**src/rtl/ucode_sequencer.sv**
```systemverilog
// Step counter and instruction register feeding the microcoded decoder.
// Handles CB-prefix mode, HALT entry/wake and interrupt-dispatch injection.
module ucode_sequencer #(
    parameter int          STEP_W       = 3,
    parameter logic [7:0]  RESET_OPCODE = 8'h00,
    parameter logic [7:0]  INT_OPCODE   = 8'hD3,
    parameter logic [7:0]  CB_PREFIX    = 8'hCB
) (
    input  logic              clk,
    input  logic              rst,
    input  logic              ce,
    input  logic [7:0]        db_in,
    input  logic              done,
    input  logic              is_cond,
    input  logic [STEP_W-1:0] next_cond,
    input  logic              halt,
    input  logic [3:0]        flags,
    input  logic              irq_pending,
    input  logic              ime,
    output logic [7:0]        opcode,
    output logic [STEP_W-1:0] step,
    output logic              cb_mode,
    output logic              int_dispatch,
    output logic              int_ack,
    output logic              halted,
    output logic              cc_true,
    output logic              step_err
);

    typedef enum logic {
        S_RUN,
        S_HALT
    } state_t;

    state_t state;

    // N and H never participate in a branch condition.
    logic flags_unused;
    assign flags_unused = ^flags[2:1];

    always_comb begin
        cc_true = 1'b0;
        case (opcode[4:3])
            2'd0: cc_true = ~flags[3];
            2'd1: cc_true =  flags[3];
            2'd2: cc_true = ~flags[0];
            2'd3: cc_true =  flags[0];
            default: cc_true = 1'b0;
        endcase
    end

    always_ff @(posedge clk or posedge rst) begin
        if (rst) begin
            state        <= S_RUN;
            opcode       <= RESET_OPCODE;
            step         <= '0;
            cb_mode      <= 1'b0;
            int_dispatch <= 1'b0;
            int_ack      <= 1'b0;
            halted       <= 1'b0;
            step_err     <= 1'b0;
        end else begin
            int_ack <= 1'b0;
            if (ce) begin
                case (state)
                    S_RUN: begin
                        if (done) begin
                            step <= '0;
                            if (halt) begin
                                state  <= S_HALT;
                                halted <= 1'b1;
                            end else if (opcode == CB_PREFIX && !cb_mode) begin
                                // Second byte of a CB instruction: no interrupt between the two.
                                opcode  <= db_in;
                                cb_mode <= 1'b1;
                            end else if (irq_pending && ime) begin
                                opcode       <= INT_OPCODE;
                                int_dispatch <= 1'b1;
                                cb_mode      <= 1'b0;
                                int_ack      <= 1'b1;
                            end else begin
                                opcode       <= db_in;
                                cb_mode      <= 1'b0;
                                int_dispatch <= 1'b0;
                            end
                        end else if (is_cond && !cc_true) begin
                            step <= next_cond;
                        end else begin
                            step <= step + 1'b1;
                            if (step == '1)
                                step_err <= 1'b1;
                        end
                    end
                    S_HALT: begin
                        step <= '0;
                        if (irq_pending) begin
                            state   <= S_RUN;
                            halted  <= 1'b0;
                            cb_mode <= 1'b0;
                            if (ime) begin
                                opcode       <= INT_OPCODE;
                                int_dispatch <= 1'b1;
                                int_ack      <= 1'b1;
                            end else begin
                                opcode       <= RESET_OPCODE;
                                int_dispatch <= 1'b0;
                            end
                        end
                    end
                    default: state <= S_RUN;
                endcase
            end
        end
    end

endmodule
```
**config.mk**
```make
export PLATFORM = asap7
export DESIGN_NAME = ucode_sequencer
export DESIGN_NICKNAME = d
export VERILOG_FILES = /design/src/rtl/ucode_sequencer.sv
export SDC_FILE = /design/constraint.sdc
export NUM_CORES = 1
export LEC_CHECK = 0
export BUFFER_PORTS_ARGS = -buffer_cell BUFx2_ASAP7_75t_R
export CAP_MARGIN = 40
export CORE_ASPECT_RATIO = 0.9
export CORE_MARGIN = 1
export CORE_UTILIZATION = 53
export CORNER = TC
export CTS_CLUSTER_SIZE = 40
export DETAILED_ROUTE_END_ITERATION = 10
export PLACE_DENSITY = 0.85
export SKIP_LAST_GASP = 1
export SLEW_MARGIN = 0
export SYNTH_ARGS = -nofsm -noshare
export SYNTH_HDL_FRONTEND = slang
export SYNTH_SLANG_ARGS = --single-unit
export TNS_END_PERCENT = 5
```
**constraint.sdc**
```tcl
# times in ps, capacitances in fF
create_clock -name clk -period 410 [get_ports clk]
set_clock_uncertainty 10 [all_clocks]
set_input_delay 102.5 -clock clk [delete_from_list [all_inputs] [get_ports clk]]
set_output_delay 102.5 -clock clk [all_outputs]
set_load 1 [all_outputs]
```
==> reports/results.tsv, run 1 <==
metric	value	unit
buffers and inverters on the worst path	3	
Total GRT Usage	7.24	%
Reg area	6.44	um^2
width of the die	7.39	um
Finished Cell Area	18.5	um^2
CP required	298	ps
first-pass GRT wire length	470	um
Top delay family on crit path	flip-flops	
share of layout cells above drive strength 1	38.6	%
maxcap violations	0	
CTS sink cnt	17	
Area contributors post-synth	DFFASRHQNx1 (47%), AND2x2 (6.9%), AND3x1 (6.3%)	
DRC Markers	0	
CTS Hold Bufs	0	
cell taking the most area after synthesis	DFFASRHQNx1	
slew at the pin closest to its max-slew limit	139	ps
final wirelength	288	um
area of the die	50.6	um^2
M2 wire length	90	um
core box area	24.5	um^2
M3 wire len	138	um
Final ANT Viol Nets	0	
TritonCTS clock tree	done	
hold wc startpoint	step_err	
Starting Density	56.4	%
final hold violations	0	
WHS Endpoint	step_err	
FILL cells	140	
largest net degree at the start of global routing	18	
hold path depth	1	
dpl cells	188	
fin crit share	84.8	%
Final GP Congestion	0.502	
setup violators final	0	
Post-Syn Area	13.9	um^2
Critical Path Source Type	flip-flop	
Die Y	6.85	um
CP Data Arrival Time	235	ps
r2r startpoint	state	
CP Capture Type	output port	
Max FO, Critical Path	5	
HPWL after DPL	233	um
Synth Instances	102	
crit-path cells	INVx1, AO21x1, XNOR2x2, INVx1, BUFx2	
Slew Limit Fails	0	
static leakage	12.2	nW
First DRT Iteration DRCs	62	
Post-synth top flop	DFFASRHQNx1	
count leader, synth	INVx1	
Via density	6.03	
Clock Tree Root	BUFx2	
Skew-Pair Late Insertion Delay	44	ps
I/O Buffers	37	
multi-input logic area	6.12	um^2
post-synth top area share	46.5	%
most used cell, CP	INVx1	
ANT cells	0	
total CTS buffers	3	
Worst R2R Path Depth	6	
Power Density	10400	nW/um^2
grt ovf	0	
Critical Path Max Stage Delay	70	ps
WL M4	39	um
CP Class	reg2out	
status	complete, no violations	
vias in the first global route	1119	
routed vias	1157	
Avg Inst Size Synth	0.136	um^2
Final TNS setup	0	ps
Max-Slew Margin vs Limit	56.6	%
Slowest cell on crit path	DFFASRHQNx1	
minimum clock period	348	ps
WL/cell	1.50	um
H-tree depth	1	
RSZ-0062 raised after global routing	false	
Post-CTS Setup Bufs	0	
Post-synth ARST share	100	%
Placed Area	18.2	um^2
Synth Register Bits	17	
IO Pins	40	
Post-synth top cells	INVx1 (20), DFFASRHQNx1 (17), AND2x2 (11), AND3x1 (10), OR3x1 (9)	
clock-pin slew on the worst setup and hold paths	29	ps
sequential-to-total area share from yosys stat	46.5	%
final core occ	75.2	%
reg-to-reg endpoint	opcode[1]	
Hold WS	44.9	ps
VDD IR max	4.60	mV
Distinct cells, synth	26	
Max clock buf depth	2	
Area growth, synth to finish	33.3	%
fmax	2880	MHz
Non-Filler Instances	192	
CTS-repair resized insts	0	
Nets	182	
num rows	17	
reg-to-reg slack, setup	120	ps
Pre-antenna DRT Iters	2	
worst min-delay path category	reg2reg	
Yosys warnings	1	
worst max path at each step:
stage / from / end / slack (ps) / cells past startpoint
final: opcode[4] / cc_true / 62 / 5
after detailed placement: flags[3] / cc_true / 68 / 6
after global routing: opcode[4] / cc_true / 55 / 5
after CTS: opcode[4] / cc_true / 62 / 5
after floorplan: flags[3] / cc_true / 107 / 4
after global placement: flags[3] / cc_true / 70 / 6
state kept, by name (all words and copies together), names as in the netlist:
| name | cells |
|---|---|
| step | 3 |
| cb_mode | 1 |
| opcode | 8 |
| step_err | 1 |
| state | 1 |
| halted | 1 |
| int_ack | 1 |
| int_dispatch | 1 |
per-layer routing:
metal | global-route usage (%) | vias up | share of wire (%)
M5 | 3.58 | 0 | 6.6
M7 | 0 | - | 0
M6 | 0 | 0 | 0
M1 | - | 437 | -
M2 | 16.3 | 579 | 31
M4 | 3.09 | 27 | 14
M3 | 13.0 | 114 | 48
placed cells by master (no fill, tap or decap), types with 3 or more instances in the layout:
master,netlist,routed
BUFx2,1,41
INVx1,20,20
DFFASRHQNx1,17,17
TIEHIx1,1,17
AND2x2,11,11
AND3x1,10,10
OR3x1,9,9
AO21x1,5,5
AO221x1,3,3
OAI21x1,3,3
AO22x1,3,3
stage by stage:
stage	total power, W	setup slack [ps]
finish	0.000191	62.4
global route	0.000198	55.5
CTS	0.000192	62.2
detailed placement	0.000168	68.4
global placement	0.000166	70.1
floorplan	0.000138	107
cell families after synthesis:
| family | count (synthesis) | share of synthesized area (%) |
|---|---|---|
| and+or+nand+nor | 35 | 22.5 |
| buffers and inverters | 25 | 8.95 |
| other | 1 | 0.316 |
| xor gates and xnor gates | 1 | 1.16 |
| DFF | 17 | 46.5 |
| AOI/OAI and AO/OA | 23 | 20.5 |
worst register-to-register path: cells and delay by family (launching register included):
| kind | cells | stage delay, ps |
|---|---|---|
| DFF | 1 | 59 |
| AOI/OAI and AO/OA | 2 | 81 |
| buffers and inverters | 2 | 59 |
| and+or+nand+nor | 2 | 77 |
where the power goes:
group | switching, W | internal [W]
clock | 0.0000150 | 0.00000996
combinational | 0.0000454 | 0.0000466
sequential | 0.0000105 | 0.0000637
layout make-up:
type                       instances  share of cell area [%]
tie                               17                    4.03
clock buffer                       4                    1.58
sequential                        17                    34.9
timing repair buffer              38                    15.1
multi-input combinational         59                    33.2
tap                               34                    5.37
inverter                          23                    5.85
No activity file was read; power rests on OpenSTA's default activity.
==> run 2: changes to the inputs <==
ABC_AREA = 1   (was unset)
CORE_UTILIZATION = 47   (was 53)
PLACE_DENSITY = 0.78   (was 0.85)
clock period = 298 ps   (was 410 ps; I/O delays follow)
==> reports/results.tsv, run 2 <==
metric	value	unit	change
VDD IR max	3.08	mV	was 4.60 mV
CP Capture Type	output port		unchanged
post-synthesis simple-gate area fraction	27.2	%	was 22.5%
total CTS buffers	3		unchanged
Slew Limit Fails	0		unchanged
Starting Density	49.0	%	was 56.4%
Max clock buf depth	2		unchanged
Avg Inst Size Synth	0.135	um^2	was 0.136 um^2
CP Data Arrival Time	210	ps	was 235 ps
Post-synth top cells	INVx1 (19), DFFASRHQNx1 (17), OAI21x1 (13), NAND2x1 (12), NOR2x1 (12)		was INVx1 (20), DFFASRHQNx1 (17), AND2x2 (11), AND3x1 (10), OR3x1 (9)
grt ovf	0		unchanged
Slowest cell on crit path	DFFASRHQNx1		unchanged
vias in the first global route	1253		was 1119
DRC Markers	0		unchanged
HPWL after DPL	261	um	was 233 um
crit-path cells	OR2x2, AOI21x1, NOR2x1, BUFx3		was INVx1, AO21x1, XNOR2x2, INVx1, BUFx2
Clock Tree Root	BUFx2		unchanged
H-tree depth	1		unchanged
Final ANT Viol Nets	0		unchanged
Post-Syn Area	16.3	um^2	was 13.9 um^2
Synth Register Bits	17		unchanged
TritonCTS clock tree	done		unchanged
biggest regs	opcode: 8 flops, step: 3 flops		unchanged
static leakage	14.3	nW	was 12.2 nW
final core occ	65.4	%	was 75.2%
final hold violations	0		unchanged
Total GRT Usage	6.57	%	was 7.24%
first-pass GRT wire length	522	um	was 470 um
Nets	209		was 182
Distinct cells, synth	23		was 26
largest family of logic cells by synthesized area	simple AND/OR/NAND/NOR gates		unchanged
post-synthesis compound-gate area fraction	22.8	%	was 20.5%
commonest cells after routing, fill and taps aside	BUFx2 (40), INVx1 (19), DFFASRHQNx1 (17), TIEHIx1 (17), OAI21x1 (13)		was BUFx2 (41), INVx1 (20), DFFASRHQNx1 (17), TIEHIx1 (17), AND2x2 (11)
Critical Path Max Stage Delay	82	ps	was 70 ps
CTS Hold Bufs	0		unchanged
CTS sink cnt	17		unchanged
Reg area	6.44	um^2	unchanged
Hold WS	36.6	ps	was 44.9 ps
Placed Area	20.9	um^2	was 18.2 um^2
area of the die	62.3	um^2	was 50.6 um^2
maxcap violations	0		unchanged
xor/xnor share of the synthesized area	1.97	%	was 1.16%
Largest register FFs	8		unchanged
Power Density	13400	nW/um^2	was 10400 nW/um^2
CP required	214	ps	was 298 ps
fmax	3390	MHz	
slew at the pin closest to its max-slew limit	151	ps	was 139 ps
WL/cell	1.46	um	was 1.50 um
Post-synth ARST share	100	%	unchanged
clock-pin slew on the worst setup and hold paths	31	ps	was 29 ps
share of layout cells above drive strength 1	35.7	%	was 38.6%
Skew-Pair Late Insertion Delay	45	ps	was 44 ps
Final GP Congestion	0.494		was 0.502
adder-cell area share of the yosys netlist	0	%	unchanged
routed vias	1280		was 1157
Critical Path Source Type	flip-flop		unchanged
ANT cells	0		unchanged
Most flops, register	opcode		unchanged
Synth Instances	121		was 102
Die Y	7.59	um	was 6.85 um
Pre-antenna DRT Iters	2		unchanged
setup violators final	0		unchanged
Yosys warnings	1		unchanged
FILL cells	191		was 140
Post-synth top flop	DFFASRHQNx1		unchanged
post-synth top area share	39.5	%	was 46.5%
Via density	5.69		was 6.03
Area growth, synth to finish	33.4	%	was 33.3%
num rows	20		was 17
cell taking the most area after synthesis	DFFASRHQNx1		unchanged
RSZ-0062 raised after global routing	true		was false
multi-input logic area	8.47	um^2	was 6.12 um^2
status	complete, no violations		unchanged
Area contributors post-synth	DFFASRHQNx1 (40%), OAI21x1 (9.3%), AOI21x1 (7.2%)		was DFFASRHQNx1 (47%), AND2x2 (6.9%), AND3x1 (6.3%)
CP Class	reg2out		unchanged
Max FO, Critical Path	5		unchanged
count leader, synth	INVx1		unchanged
width of the die	8.21	um	was 7.39 um
most common cell after layout, fill and taps aside	BUFx2		unchanged
First DRT Iteration DRCs	19		was 62
minimum clock period	295	ps	
final wirelength	329	um	was 288 um
I/O Buffers	37		unchanged
core box area	33.2	um^2	was 24.5 um^2
Finished Cell Area	21.7	um^2	was 18.5 um^2
largest net degree at the start of global routing	18		unchanged
fin crit share	99.0	%	
IO Pins	40		unchanged
Max-Slew Margin vs Limit	53.0	%	was 56.6%
Tot Pwr	0.000291	W	was 0.000191 W
worst min-delay path category	in2reg		was reg2reg
sequential-to-total area share from yosys stat	39.5	%	was 46.5%
## run 2: changes by cell type in the layout (fill, tap and decap cells not counted), sizes merged, moves of 4 or more
cell,before,now
NAND2,1,12
NOR2,1,12
OAI21,3,13
AND3,10,2
AOI21,2,10
BUF,42,50
OR3,9,2
AND2,11,5
NAND3,0,6
AO21,5,1
## run 2: final timing paths
| path | startpoint | end | slack [ps] | cells past startpoint |
|---|---|---|---|---|
| min in group asynchronous | rst | opcode[3] | 51 | 2 |
| max in group asynchronous | rst | halted | 198 | 2 |
| worst max register to register | opcode[4] | opcode[1] | 31 | 6 |
| worst min register to register | opcode[2] | opcode[2] | 54 | 1 |
| worst max-delay path | opcode[4] | cc_true | 3 | 4 |
| worst min-delay path | db_in[0] | opcode[0] | 37 | 3 |
## run 2: cell type report
type                    instances  area share, %
well taps                      40           5.37
inverters                      24           5.16
tie cells                      17           3.42
clock buffers                   4           1.34
flip-flops and latches         17           29.6
multi-input cells              77           39.0
repair buffers                 46           16.1
## run 2: metal layers
layer / GRT usage [%] / part of all wire, % / routed length (um) / up-vias
M6: 0 / 0 / 0 / 0
M1: - / - / - / 497
M4: 2.27 / 8.5 / 28 / 30
M3: 13.1 / 48 / 157 / 71
M5: 3.63 / 7.6 / 25 / 0
M2: 13.5 / 36 / 117 / 682
M7: 0 / 0 / 0 / -
## run 2: what timing repair did
action,4_1_cts,5_1_grt
hold endpoints to repair,0,0
resized for setup,0,1
setup buffers,3,3
pin swaps,1,2
gates cloned,0,0
setup endpoints to repair,1,1
## run 2: report_power, final
group,internal (W),switching [W]
sequential,0.0000852,0.0000191
combinational,0.0000705,0.0000815
clock,0.0000137,0.0000213
## run 2: logic make-up after synthesis
group,Yosys count
AOI/OAI and AO/OA,31
xor gates and xnor gates,2
buffers and inverters,26
DFF,17
other,1
and+or+nand+nor,44
## run 2: stage by stage
step                cells  setup WS, ps  setup TNS (ps)
finish                225          3.09               0
global route          225         -5.03           -5.03
CTS                   222         0.376               0
detailed placement    215          36.9               0
global placement      215          41.4               0
floorplan             137          64.5               0
## run 2: worst max-delay path, delay by kind of cell (launching register included)
family / cells / cell delay, ps
simple gates: 2 / 48
flops: 1 / 82
compound gates: 1 / 16
buf+inv: 1 / 19
==> run 3: changes to the inputs <==
--- a/constraint.sdc
+++ b/constraint.sdc
@@ -5,2 +5,2 @@
 set_output_delay 74.5 -clock clk [all_outputs]
-set_load 1 [all_outputs]
+set_load 0.5 [all_outputs]
==> reports/results.tsv, run 3 (synthesis results as in run 2) <==
metric	value	unit	change
status	complete, no violations		unchanged
Top delay family on crit path	flip-flops		unchanged
Via density	5.73		was 5.69
Max-Slew Margin vs Limit	54.1	%	was 53.0%
core box area	33.2	um^2	unchanged
Critical Path Max Stage Delay	83	ps	was 82 ps
area of the die	62.3	um^2	unchanged
fmax	3410	MHz	was 3390 MHz
Nets	207		was 209
maxcap violations	0		unchanged
final hold violations	0		unchanged
slew at the pin closest to its max-slew limit	147	ps	was 151 ps
Skew-Pair Late Insertion Delay	45	ps	about the same
routed vias	1277		was 1280
final wirelength	327	um	was 329 um
static leakage	14.0	nW	was 14.3 nW
Largest register FFs	8		unchanged
Critical Path Source Type	flip-flop		unchanged
setup violators final	0		unchanged
worst min-delay path category	in2reg		unchanged
Die Y	7.59	um	unchanged
Power Density	13100	nW/um^2	was 13400 nW/um^2
IO Pins	40		unchanged
ANT cells	0		unchanged
Final GP Congestion	0.494		unchanged
grt ovf	0		unchanged
CP Capture Type	output port		unchanged
Clock Tree Root	BUFx2		unchanged
minimum clock period	293	ps	was 295 ps
Most flops, register	opcode		unchanged
Area growth, synth to finish	32.2	%	was 33.4%
Finished Cell Area	21.5	um^2	was 21.7 um^2
CP required	214	ps	about the same
first-pass GRT wire length	527	um	was 522 um
CP Class	reg2out		unchanged
CP Data Arrival Time	209	ps	was 210 ps
commonest cells after routing, fill and taps aside	BUFx2 (41), INVx1 (19), DFFASRHQNx1 (17), TIEHIx1 (17), OAI21x1 (13)		was BUFx2 (40), INVx1 (19), DFFASRHQNx1 (17), TIEHIx1 (17), OAI21x1 (13)
Slew Limit Fails	0		unchanged
Placed Area	20.9	um^2	unchanged
most common cell after layout, fill and taps aside	BUFx2		unchanged
num rows	20		unchanged
VDD IR max	2.69	mV	was 3.08 mV
CTS-repair resized insts	0		unchanged
total CTS buffers	3		unchanged
TritonCTS clock tree	done		unchanged
H-tree depth	1		unchanged
Starting Density	49.0	%	unchanged
RSZ-0062 raised after global routing	true		unchanged
Final ANT Viol Nets	0		unchanged
fin crit share	98.4	%	was 99.0%
clock-pin slew on the worst setup and hold paths	31	ps	about the same
share of layout cells above drive strength 1	35.0	%	was 35.7%
Max clock buf depth	2		unchanged
I/O Buffers	37		unchanged
biggest regs	opcode: 8 flops, step: 3 flops		unchanged
Slowest cell on crit path	DFFASRHQNx1		unchanged
Max FO, Critical Path	5		unchanged
CTS sink cnt	17		unchanged
final core occ	64.8	%	was 65.4%
Pre-antenna DRT Iters	2		unchanged
CTS Hold Bufs	0		unchanged
buffers and inverters on the worst path	1		unchanged
WL/cell	1.47	um	was 1.46 um
First DRT Iteration DRCs	30		was 19
largest net degree at the start of global routing	18		unchanged
vias in the first global route	1276		was 1253
HPWL after DPL	269	um	was 261 um
DRC Markers	0		unchanged
width of the die	8.21	um	unchanged
Total GRT Usage	6.70	%	was 6.57%
reg-to-reg slack, setup	28	ps	was 31 ps
crit-path cells	OR2x2, AOI21x1, NOR2x1, BUFx2		was OR2x2, AOI21x1, NOR2x1, BUFx3
-- run 3: cell count changes in the layout (fill, tap and decap cells not counted), sizes merged --
cell / before / now
BUF: 50 / 48
-- run 3: area by class of cell --
class	count	area (um^2)
Clock buffer	4	0.292
Fill cell	190	11.7
Inverter	24	1.12
Multi-Input combinational cell	77	8.47
Sequential cell	17	6.44
Tap cell	40	1.17
Tie cell	17	0.744
Timing Repair Buffer	44	3.31
-- run 3: worst min-delay path: cells and delay by family --
kind,cells,cell delay (ps)
AO/OA/AOI/OAI,2,21
buffers and inverters,1,16
-- run 3: final timing paths --
check | startpoint | endpoint | depth (start not counted)
setup / recovery | opcode[4] | cc_true | 4
hold / removal | db_in[0] | opcode[0] | 3
setup reg to reg | opcode[4] | opcode[1] | 6
hold reg to reg | opcode[2] | opcode[2] | 1
max in group asynchronous | rst | halted | 2
min in group asynchronous | rst | opcode[3] | 2
-- run 3: what timing repair did --
item                       CTS  global route
pin swaps                    1             0
setup endpoints to repair    1             1
cloned                       0             0
setup buffers                3             1
-- run 3: metal layers --
metal / vias to the layer above / GRT usage [%] / wire [um]
M1: 493 / - / -
M3: 77 / 14.0 / 162
M4: 29 / 2.27 / 29
M2: 678 / 12.7 / 109
M6: 0 / 0 / 0
M5: 0 / 3.97 / 26
M7: - / 0 / 0
-- run 3: per-stage QoR --
step	hold WS [ps]	TNS, ps	setup slack (ps)	cells	power [W]
final	37.0	0	4.77	223	0.000283
after global routing	35.8	-4.04	-4.04	223	0.000294
after CTS	36.4	0	0.662	222	0.000283
after detailed placement	55.5	0	36.4	215	0.000242
after global placement	54.3	0	41.4	215	0.000239
after floorplan	51.5	0	64.5	137	0.000202
-- run 3: power by group --
part	total (W)	leakage (nW)	switching (W)	internal, W
Clock	0.0000349	0.273	0.0000212	0.0000137
Combinational	0.000144	10.8	0.0000772	0.0000668
Sequential	0.000104	2.89	0.0000190	0.0000852
